<file path="config.mk">
export PLATFORM = asap7
export DESIGN_NAME = rle_encoder
export DESIGN_NICKNAME = d
export VERILOG_FILES = /design/src/rtl/rle_pkg.sv /design/src/rtl/rle_coef_bank.sv /design/src/rtl/rle_encoder.sv
export SDC_FILE = /design/constraint.sdc
export NUM_CORES = 1
export LEC_CHECK = 0
export BUFFER_PORTS_ARGS = -buffer_cell BUFx2_ASAP7_75t_R
export CAP_MARGIN = 15
export CORE_ASPECT_RATIO = 0.5
export CORE_UTILIZATION = 30
export CORNER = TC
export CTS_CLUSTER_DIAMETER = 8
export DETAILED_ROUTE_END_ITERATION = 8
export HOLD_SLACK_MARGIN = 2.0
export MAX_ROUTING_LAYER = M5
export PLACE_DENSITY = 0.52
export SLEW_MARGIN = 5
export SYNTH_ARGS = -nofsm -noshare
export SYNTH_HDL_FRONTEND = slang
export SYNTH_HIERARCHICAL = 1
export SYNTH_MINIMUM_KEEP_SIZE = 0
export SYNTH_SLANG_ARGS = --single-unit
</file>
<file path="constraint.sdc">
# times in ps, capacitances in fF
create_clock -name clk -period 1390 [get_ports clk]
set_input_delay 69.5 -clock clk [delete_from_list [all_inputs] [get_ports clk]]
set_output_delay 69.5 -clock clk [all_outputs]
set_load 5 [all_outputs]
</file>
<file path="src/rtl/rle_pkg.sv">
// rle_pkg: shared constants, FSM state type and token field widths for the run-length encoder.
package rle_pkg;
  localparam int NUM_COEF = 8;
  localparam int COEF_W = 19;
  localparam int RUN_W = 4;
  localparam int IDX_W = 3;
  localparam logic [IDX_W-1:0] LAST_IDX = IDX_W'(NUM_COEF - 1);
  typedef enum logic [1:0] {IDLE, SCAN, EMIT} state_t;
endpackage

</file>
<file path="src/rtl/rle_coef_bank.sv">
// rle_coef_bank: parallel-load coefficient bank with indexed read and thresholded zero detect.
module rle_coef_bank
  import rle_pkg::*;
#(
  parameter int THRESH = 0,
  parameter int COEF_W = rle_pkg::COEF_W
) (
  input  logic                     clk,
  input  logic                     rst_n,
  input  logic                     load,
  input  logic signed [COEF_W-1:0] din [NUM_COEF],
  input  logic [IDX_W-1:0]         idx,
  output logic signed [COEF_W-1:0] coef,
  output logic                     is_zero
);
  localparam logic signed [COEF_W:0] TH = (COEF_W + 1)'(THRESH);
  logic signed [COEF_W-1:0] bank [NUM_COEF];
  logic signed [COEF_W:0] ext, mag;
  always_ff @(posedge clk or negedge rst_n)
    if (!rst_n) bank <= '{default: '0};
    else if (load) bank <= din;
  assign coef = bank[idx];
  // one extra bit so the most-negative coefficient has a representable magnitude
  assign ext = {coef[COEF_W-1], coef};
  assign mag = ext[COEF_W] ? -ext : ext;
  assign is_zero = (coef == '0) || (mag < TH);
endmodule

</file>
<file path="src/rtl/rle_encoder.sv">
// rle_encoder: captures an 8-coefficient DCT block and serialises it into (run, value, last) tokens.
module rle_encoder
  import rle_pkg::*;
#(
  parameter int THRESH = 0,
  parameter int COEF_W = rle_pkg::COEF_W
) (
  input  logic                     clk,
  input  logic                     rst_n,
  input  logic                     en,
  input  logic                     in_valid,
  output logic                     in_ready,
  input  logic signed [COEF_W-1:0] z0,
  input  logic signed [COEF_W-1:0] z1,
  input  logic signed [COEF_W-1:0] z2,
  input  logic signed [COEF_W-1:0] z3,
  input  logic signed [COEF_W-1:0] z4,
  input  logic signed [COEF_W-1:0] z5,
  input  logic signed [COEF_W-1:0] z6,
  input  logic signed [COEF_W-1:0] z7,
  output logic                     out_valid,
  input  logic                     out_ready,
  output logic [RUN_W-1:0]         out_run,
  output logic signed [COEF_W-1:0] out_value,
  output logic                     out_last
);
  state_t state, state_n;
  logic [IDX_W-1:0] idx, idx_n;
  logic [RUN_W-1:0] cnt, cnt_n, run_n;
  logic signed [COEF_W-1:0] val_n, coef;
  logic signed [COEF_W-1:0] zv [NUM_COEF];
  logic valid_n, last_n, is_zero;
  assign zv = '{z0, z1, z2, z3, z4, z5, z6, z7};
  assign in_ready = (state == IDLE) && en;
  rle_coef_bank #(.THRESH(THRESH), .COEF_W(COEF_W)) u_bank (
    .clk(clk),
    .rst_n(rst_n),
    .load(in_valid && in_ready),
    .din(zv),
    .idx(idx),
    .coef(coef),
    .is_zero(is_zero)
  );
  always_comb begin
    state_n = state;
    idx_n = idx;
    cnt_n = cnt;
    valid_n = out_valid;
    run_n = out_run;
    val_n = out_value;
    last_n = out_last;
    if (en)
      case (state)
        IDLE: if (in_valid) begin
          state_n = SCAN;
          idx_n = '0;
          cnt_n = '0;
        end
        SCAN: if (is_zero && idx != LAST_IDX) begin
          cnt_n = cnt + 4'd1;
          idx_n = idx + 3'd1;
        end else begin
          // a trailing zero closes the block as an end-of-block token
          state_n = EMIT;
          valid_n = 1'b1;
          run_n = is_zero ? cnt + 4'd1 : cnt;
          val_n = is_zero ? '0 : coef;
          last_n = (idx == LAST_IDX);
          cnt_n = '0;
        end
        EMIT: if (out_ready) begin
          valid_n = 1'b0;
          state_n = out_last ? IDLE : SCAN;
          idx_n = idx + 3'd1;
        end
        default: state_n = IDLE;
      endcase
  end
  always_ff @(posedge clk or negedge rst_n)
    if (!rst_n) begin
      state <= IDLE;
      idx <= '0;
      cnt <= '0;
      out_valid <= 1'b0;
      out_run <= '0;
      out_value <= '0;
      out_last <= 1'b0;
    end else begin
      state <= state_n;
      idx <= idx_n;
      cnt <= cnt_n;
      out_valid <= valid_n;
      out_run <= run_n;
      out_value <= val_n;
      out_last <= last_n;
    end
endmodule
</file>
# After elaboration in Yosys (flattened, before gate mapping)
# Cells that the tools add are included.
# classes
addsub	3
magnitude_cmp	2
eq_ne	8
n_mux	21
n_bitwise	2
n_reduce_logical	14
# ops
cell	n
19-bit binary-select mux with 3-bit select	1
19-bit 2-to-1 mux	3
20-bit by 1-bit less-than comparator with 1-bit output, second input constant	1
20-bit 2-to-1 mux	1
19-bit negator with 20-bit output	1
19-bit zero test	1
4-bit 2-to-1 mux	3
3-bit 2-to-1 mux	3
3-bit case mux with 3 select lines	1
2-bit != test, second input constant	4
4-bit case mux with 2 select lines	1
4-bit AND reduction	2
2-bit 2-to-1 mux	3
2-bit case mux with 3 select lines	1
3-bit AND reduction	2
5-bit AND reduction	1
4-bit by 1-bit adder with 4-bit output, second input constant	1
4-bit greater-or-equal comparator, second input constant	1
3-bit inverter with 4-bit output	1
2-bit nonzero test	2
3-bit by 1-bit adder with 3-bit output, second input constant	1
3-bit == test, second input constant	1
1-bit logical AND	3
1-bit 2-to-1 mux	3
other kinds (8)	8
# totals
register_bits	186
out_inout_bits	26
elab_cells	65

# Depth between registers and ports, before layout
# Gate-level depths: netlist (run 1).
# depth
word_depth	11
mapped_depth	16
depth_no_buf	11

# Modules after synthesis
# Netlist (run 1), hierarchy kept.
# modules_own_cells
mod	n_inst	cells_each	area_each_um2	seq_area_each_um2
rle_coef_bank	1	763	113.374	57.620
rle_encoder	1	182	25.880	12.889

# Least setup slack after synthesis (run 1)
# No wires, ideal clock.
# synth_path
path_type	register to register
start	register idx[2]
end	register out_value[16]
setup_ps	19.0
t_arrival_ps	473.4
t_required_ps	1371.0
path_slack_ps	897.6
stages_incl_launch_ff	15
n_path_buf	3
cell_sequence	DFFASRHQNx1 INVx1 INVx1 AND2x2 BUFx3 AOI21x1 AND4x1 AND5x1 AND4x2 OA31x2 OR4x2 BUFx6f BUFx6f AO21x1 OA21x2
# synth_via
elab_chain_len	11
word_cells_on_any_way	14
# synth_rtl
element	line	text
from (decl)	rle_encoder.sv:28	logic [IDX_W-1:0] idx, idx_n;
from (signal assigned)	rle_encoder.sv:90	idx <= idx_n;
3-bit inverter with 4-bit output (implied by the code) *	rle_coef_bank.sv:22	assign coef = bank[idx];
19-bit binary-select mux with 3-bit select *	rle_coef_bank.sv:22	
19-bit 2-to-1 mux (implied by the code) * (2 in a row)	rle_coef_bank.sv:22	
19-bit negator with 20-bit output	rle_coef_bank.sv:25	assign mag = ext[COEF_W] ? -ext : ext;
20-bit 2-to-1 mux	rle_coef_bank.sv:25	
20-bit by 1-bit less-than comparator with 1-bit output	rle_coef_bank.sv:26	assign is_zero = (coef == '0) || (mag < TH);
1-bit logical OR *	rle_coef_bank.sv:26	
via is_zero	rle_encoder.sv:32	logic valid_n, last_n, is_zero;
1-bit logical AND	rle_encoder.sv:59	SCAN: if (is_zero && idx != LAST_IDX) begin
1-bit inverter (no line)	n/a	
3-bit AND reduction (no line)	n/a	
to (signal assigned)	rle_encoder.sv:94	out_value <= val_n;
to (decl)	rle_encoder.sv:24	output logic signed [COEF_W-1:0] out_value,
# The timed path passes the listed nets; every way through them passes the cells marked *. The select of a mux whose other input is x is not followed.
# A chain may end at the register's enable or synchronous reset.

# Worst setup path in the final report (run 1)
# layout_path
start	register idx[0]
end	register out_value[14]
# Same word-level chain as after synthesis.

==> results.cfg, run 1 <==
[run_status]
outcome = finished clean

[layout]
antenna_cells = 0
syn2layout_area_growth_pct = 20.7
fin_cells = 1435
drive_above_1_share_pct = 27.2
final_nets = 1438
fillCellCount = 2258
stdcell_area_sq_um = 168

[routing]
drt_iter0_markers = 328
ant_nets = 0
vias_per_cell = 7.01
dr_wl_m4_microns = 275
drt_first_pass_iters = 4
wl_mm = 3.70
drt-m2-wl_mm = 1.45
wl_per_cell_microns = 2.58
dr_wl_m3_mm = 1.77
vias = 10054
drc_errors = 0

[critical_path]
rr_worst_depth = 12
path_class = reg -> reg
r2r_setup_slack_ps = 572
crit_path_start = idx[0]
r2r-start = idx[0]
rr_endpoint = out_value[14]
worstPathRequired_ps = 1461
crit_arrival_ps = 889
cp-start-kind = flip-flop
end_kind = flip-flop
crit_fanout = 56

[clock_network]
cts_tree = done
cts.repair.resized = 0
clock_sinks = 186
clk_latency_ps = 83
cts.clk_slew.worst_paths_ps = 14
cts_buffer_depth = 2
cts_buffers = 17
cts_htree_levels = 4
cts_root_buf = BUFx8

[logic_synthesis]
synth_async_sr_flop_share_pct = 100
synthCells = 945
ys_types = 39
synth_area_leaders = DFFASRHQNx1, AO21x1, NOR2x1
syn_area_sq_um = 139
synthMostInstantiatedCell = DFFASRHQNx1
ys_ff_latch = 186
synth.avg_cell_area_sq_um = 0.147
ys_seq_area_share_pct = 50.6
yosys.area.top_type = DFFASRHQNx1
yosysWarningCount = 33
yosysTopAreaCellShare_pct = 50.6
synthTopCellsByCount = DFFASRHQNx1, AO21x1, NOR2x1, NAND2x1, INVx1
synthFlopType = DFFASRHQNx1

[pwr]
p_per_area_mw_per_mm2 = 5180
leakage_uw = 0.107
vdd_drop_max_v = 0.00157

[global_routing]
gr-total-overflow = 0
grt_usage_pct = 10.5
grt_pass1_vias = 9403
grt_max_degree = 117
grt_pass1_wl_mm = 5.48

[sta]
rsz0062_at_grt = false
fin_crit_ps = 818
fmax_mhz = 1220
hold_slack_ps = 6.97
relSlewSlack_pct = 24.4
worstMarginPinSlew_ps = 242
tns_ps = 0
setup_violations = 0
hold_viol = 0
fin_crit_sh_pct = 58.8
setup_ws_ps = 572
fin_skew_ps = 8.46
final_max_slew_viol_count = 0

[place]
place_ws_ps = 595
dp_cells = 1388
portBuffers = 182
place.gp.congestion = 0.641
dpl.hpwl_mm = 2.76
dpl_cell_area_sq_um = 159

[floorplanning]
coreArea_sq_um = 460
initial_utilization_pct = 30.3
rows = 56
dieArea_sq_um = 560
die_h_microns = 17.2
dieWidth_microns = 32.5
io_pins = 183

[run]
maxCapViolations = 0

[min_path]
holdPathStages = 2
min_to = u_bank/bank[12]
hp-start = z7[12]
hold_class = in -> reg
stage by stage:
step / power (uW) / utilization, %
final: 870 / 36.6
after global routing: 900 / 36.6
after CTS: 872 / 36.4
after floorplan: 648 / -
after detailed placement: 703 / 34.6
after global placement: 702 / 34.6
worst max-delay path by stage:
stage	endpoint	slack, ps	depth (start not counted)
after floorplan	out_value[16]	898	14
after global placement	out_value[15]	604	12
after detailed placement	out_value[15]	595	12
after CTS	out_value[9]	589	12
after global routing	out_value[9]	547	12
final	out_value[14]	572	12
worst max-delay path, stage by stage (launching register included):
cell,delay (ps)
DFFASRHQNx1,87
INVx3,63
INVx2,96
BUFx3,83
NAND2x1,17
AO33x2,48
OR4x1,45
NOR3x1,16
AND4x2,47
OA31x2,40
OR4x2,62
INVx1,94
OA21x2,50
cell type report:
class	count	area, sq um	share of cell area (%)
clock inverters	10	1.36	0.807
inverters	68	3.05	1.81
multi-input cells	619	59.2	35.2
repair buffers	203	15.5	9.21
clock buffers	22	6.20	3.69
tie cells	186	8.14	4.84
well taps	141	4.11	2.45
flip-flops and latches	186	70.5	42.0
state kept, by name, summed over array words and instances, names as in the netlist:
register     flops
u_bank/bank    152
out_value       19
cnt              4
out_run          4
idx              3
state            2
out_last         1
out_valid        1
layout by cell type (no fill, tap or decap), types with 2 or more instances in the layout:
master,instances
INVx1,65
AO33x2,14
CKINVDCx5p33,2
OR2x2,4
AND4x1,4
TIEHIx1,186
AND4x2,2
DFFASRHQNx1,186
BUFx2,196
OR4x1,3
BUFx3,3
AND2x2,32
OR4x2,2
OA31x2,2
BUFx6f,3
AND2x4,2
NOR2x1,160
OA211x2,29
OA21x2,22
AOI21x1,36
AO221x1,5
XOR2x2,2
AND3x1,6
NOR3x1,2
INVx4,4
AOI221x1,2
AO21x1,180
BUFx10,4
NAND2x1,88
OAI21x1,7
OR3x1,8
BUFx16f,16
INVx3,4
per-layer routing:
layer | share of wire [%] | up-vias | track usage (%)
M1 | - | 3627 | -
M2 | 39 | 5617 | 18.7
M3 | 48 | 615 | 15.5
M4 | 7.4 | 195 | 2.17
M5 | 5.5 | 0 | 3.26
M6 | 0 | 0 | -
M7 | 0 | - | -
where the power goes:
| group | switching, uW | internal, uW |
|---|---|---|
| logic | 194 | 179 |
| clock network | 69.4 | 97.7 |
| registers | 65.7 | 264 |
| total | 329 | 541 |
repair_timing:
item | CTS | global route
setup buffers | 0 | 0
endpoints found under the hold margin | 13 | 6
hold buffers | 13 | 1
logic make-up (layout without fill, tap and decap cells):
logic type             Yosys count  after routing  synth area share, %
AND/OR/NAND/NOR                315            315                 20.2
AO/OA/AOI/OAI                  301            301                 22.0
flip-flops                     186            186                 50.6
buffers and inverters          138            303                 6.77
XOR/XNOR                         3              3                0.346
other                            2            186               0.0628
(Power assumes the default switching activity.)
==> inputs of run 2 (changes only) <==
clock period = 761 ps   (was 1390 ps; I/O delays follow)
==> run 2 against run 1 <==
  * First-iteration DRC count grew 12%
  * Sequential share of layout area shrank 4.8 points
  * Highest routed layer unchanged
  * Clock power grew 85%
  * Largest power group unchanged
  * Setup slack lost 500 ps
  * Maximum frequency grew 19%
==> results.cfg, run 2 (synthesized netlist as in run 1, its figures left out) <==
[critical_path]
r2r_setup_slack_ps = 74
critPathSlowestCell = INVx1
cp.depth = 12
crit_arrival_ps = 758
end_kind = flip-flop
crit_buf_inv = 3
worstPathRequired_ps = 832
path_delay_family = simple AND/OR/NAND/NOR gates
path_class = reg -> reg
crit_path_start = idx[0]
r2r-start = idx[0]
max_stage_delay_ps = 96
path_cells = INVx3 > BUFx6f > NAND2x1 > OA211x2 > AOI21x1 > AND4x1 > AND5x1 > AND4x2 > OA31x2 > OR4x2 > INVx1 > OA21x2
crit_fanout = 101
rr_endpoint = out_value[14]
rr_worst_depth = 12
cp-start-kind = flip-flop
endpoint = out_value[14]

[sta]
relSlewSlack_pct = 37.6
worstMarginPinSlew_ps = 200
fin_skew_ps = 6.90
rsz0062_at_grt = false
setup_violations = 0
tns_ps = 0
fmax_mhz = 1460
hold_slack_ps = 4.58
fin_crit_ps = 687
fin_crit_sh_pct = 90.3
final_max_slew_viol_count = 0
hold_viol = 0

[global_routing]
grt_pass1_vias = 10842
grt_usage_pct = 10.8
m4_usage_pct = 2.32
grt.busiest_layer = M2
grtUsagem2_pct = 19.3
gr-total-overflow = 0
grt_max_degree = 117
use_m3_pct = 16.4
grt_pass1_wl_mm = 5.80

[layout]
syn2layout_area_growth_pct = 36.3
drive_above_1_share_pct = 40.7
largest_reg_flops = 152
final_nets = 1732
layout_common_cells = BUFx2, DFFASRHQNx1, TIEHIx1, AO21x1, NOR2x1
final_common_cell = BUFx2
fin_cells = 1729
largestRegisters = u_bank/bank: 152 flops, out_value: 19 flops
top_register = u_bank/bank
antenna_cells = 0

[clock_network]
clk_latency_ps = 82
cts.clk_slew.worst_paths_ps = 14
cts_htree_levels = 4
cts.repair.resized = 0
cts_buffer_depth = 2
clock_sinks = 186
cts_buffers = 17
postCtsSetupBuffers = 0
cts_root_buf = BUFx8
cts_tree = done
cts_hold_buf = 286

[floorplanning]
coreArea_sq_um = 460
dieArea_sq_um = 560
io_pins = 183
initial_utilization_pct = 30.3
dieWidth_microns = 32.5
rows = 56
die_h_microns = 17.2

[routing]
ant_nets = 0
drc_errors = 0
vias = 11397
drt_iter0_markers = 367
wl_mm = 3.79
wl_per_cell_microns = 2.19
drt_first_pass_iters = 6
vias_per_cell = 6.59

[pwr]
vdd_drop_max_v = 0.00308
leakage_uw = 0.128
power_uw = 1630
p_per_area_mw_per_mm2 = 8600

[place]
dp_cells = 1388
dpl.hpwl_mm = 2.73
portBuffers = 182
place.gp.congestion = 0.640

[run_status]
outcome = finished clean

[run]
maxCapViolations = 0

[min_path]
hold_class = in -> async
[run 2: changes by cell type in the layout (fill, tap and decap cells not counted)]
cell	delta
BUFx2	+295
BUFx3	-3
BUFx6f	+1
BUFx8	+2
INVx4	-4
INVx5	+2
INVx6	+1
[run 2: layer usage]
metal	vias to the layer above	wire [microns]
M6	0	0
M1	4215	-
M5	0	184
M2	6331	1500
M7	-	0
M4	205	280
M3	646	1830
[run 2: worst min path at each step]
stage / start / endpoint / slack [ps]
detailed placement: out_last / out_last / 58
floorplan: rst_n / cnt[0] / 17
global placement: out_last / out_last / 57
finish: rst_n / cnt[2] / 5
CTS: z3[14] / u_bank/bank[90] / -22
global route: rst_n / out_run[0] / 4
[run 2: where the power goes]
| part | internal, uW | total [uW] | leakage, uW | switching (uW) |
|---|---|---|---|---|
| combinational | 348 | 721 | 0.0851 | 373 |
| sequential | 483 | 601 | 0.0320 | 118 |
| clock | 182 | 309 | 0.0110 | 127 |
| total | 1010 | 1630 | 0.128 | 618 |
[run 2: layout make-up]
type / count / area, sq um
multi-input combinational: 619 / 59.2
timing repair buffer: 497 / 37.1
clock buffer: 23 / 6.34
inverter: 68 / 3.05
fill: 2302 / 270
tap: 141 / 4.11
clock inverter: 9 / 1.33
tie: 186 / 8.14
sequential: 186 / 70.5
[run 2: per-stage QoR]
| stage | cell area (sq um) | utilization (%) | setup WS (ps) |
|---|---|---|---|
| after global placement | 160 | 34.7 | 91.7 |
| final | 190 | 41.3 | 73.8 |
| after floorplan | 147 | - | 269 |
| after detailed placement | 160 | 34.7 | 82.1 |
| after CTS | 188 | 40.9 | 77.1 |
| after global routing | 190 | 41.3 | 50.5 |
[run 2: worst reg2reg max path, delay by kind of cell, from the launching register on]
| kind | cells | stage delay [ps] |
|---|---|---|
| compound gates | 4 | 163 |
| buf+inv | 3 | 186 |
| flops | 1 | 89 |
| simple gates | 5 | 242 |
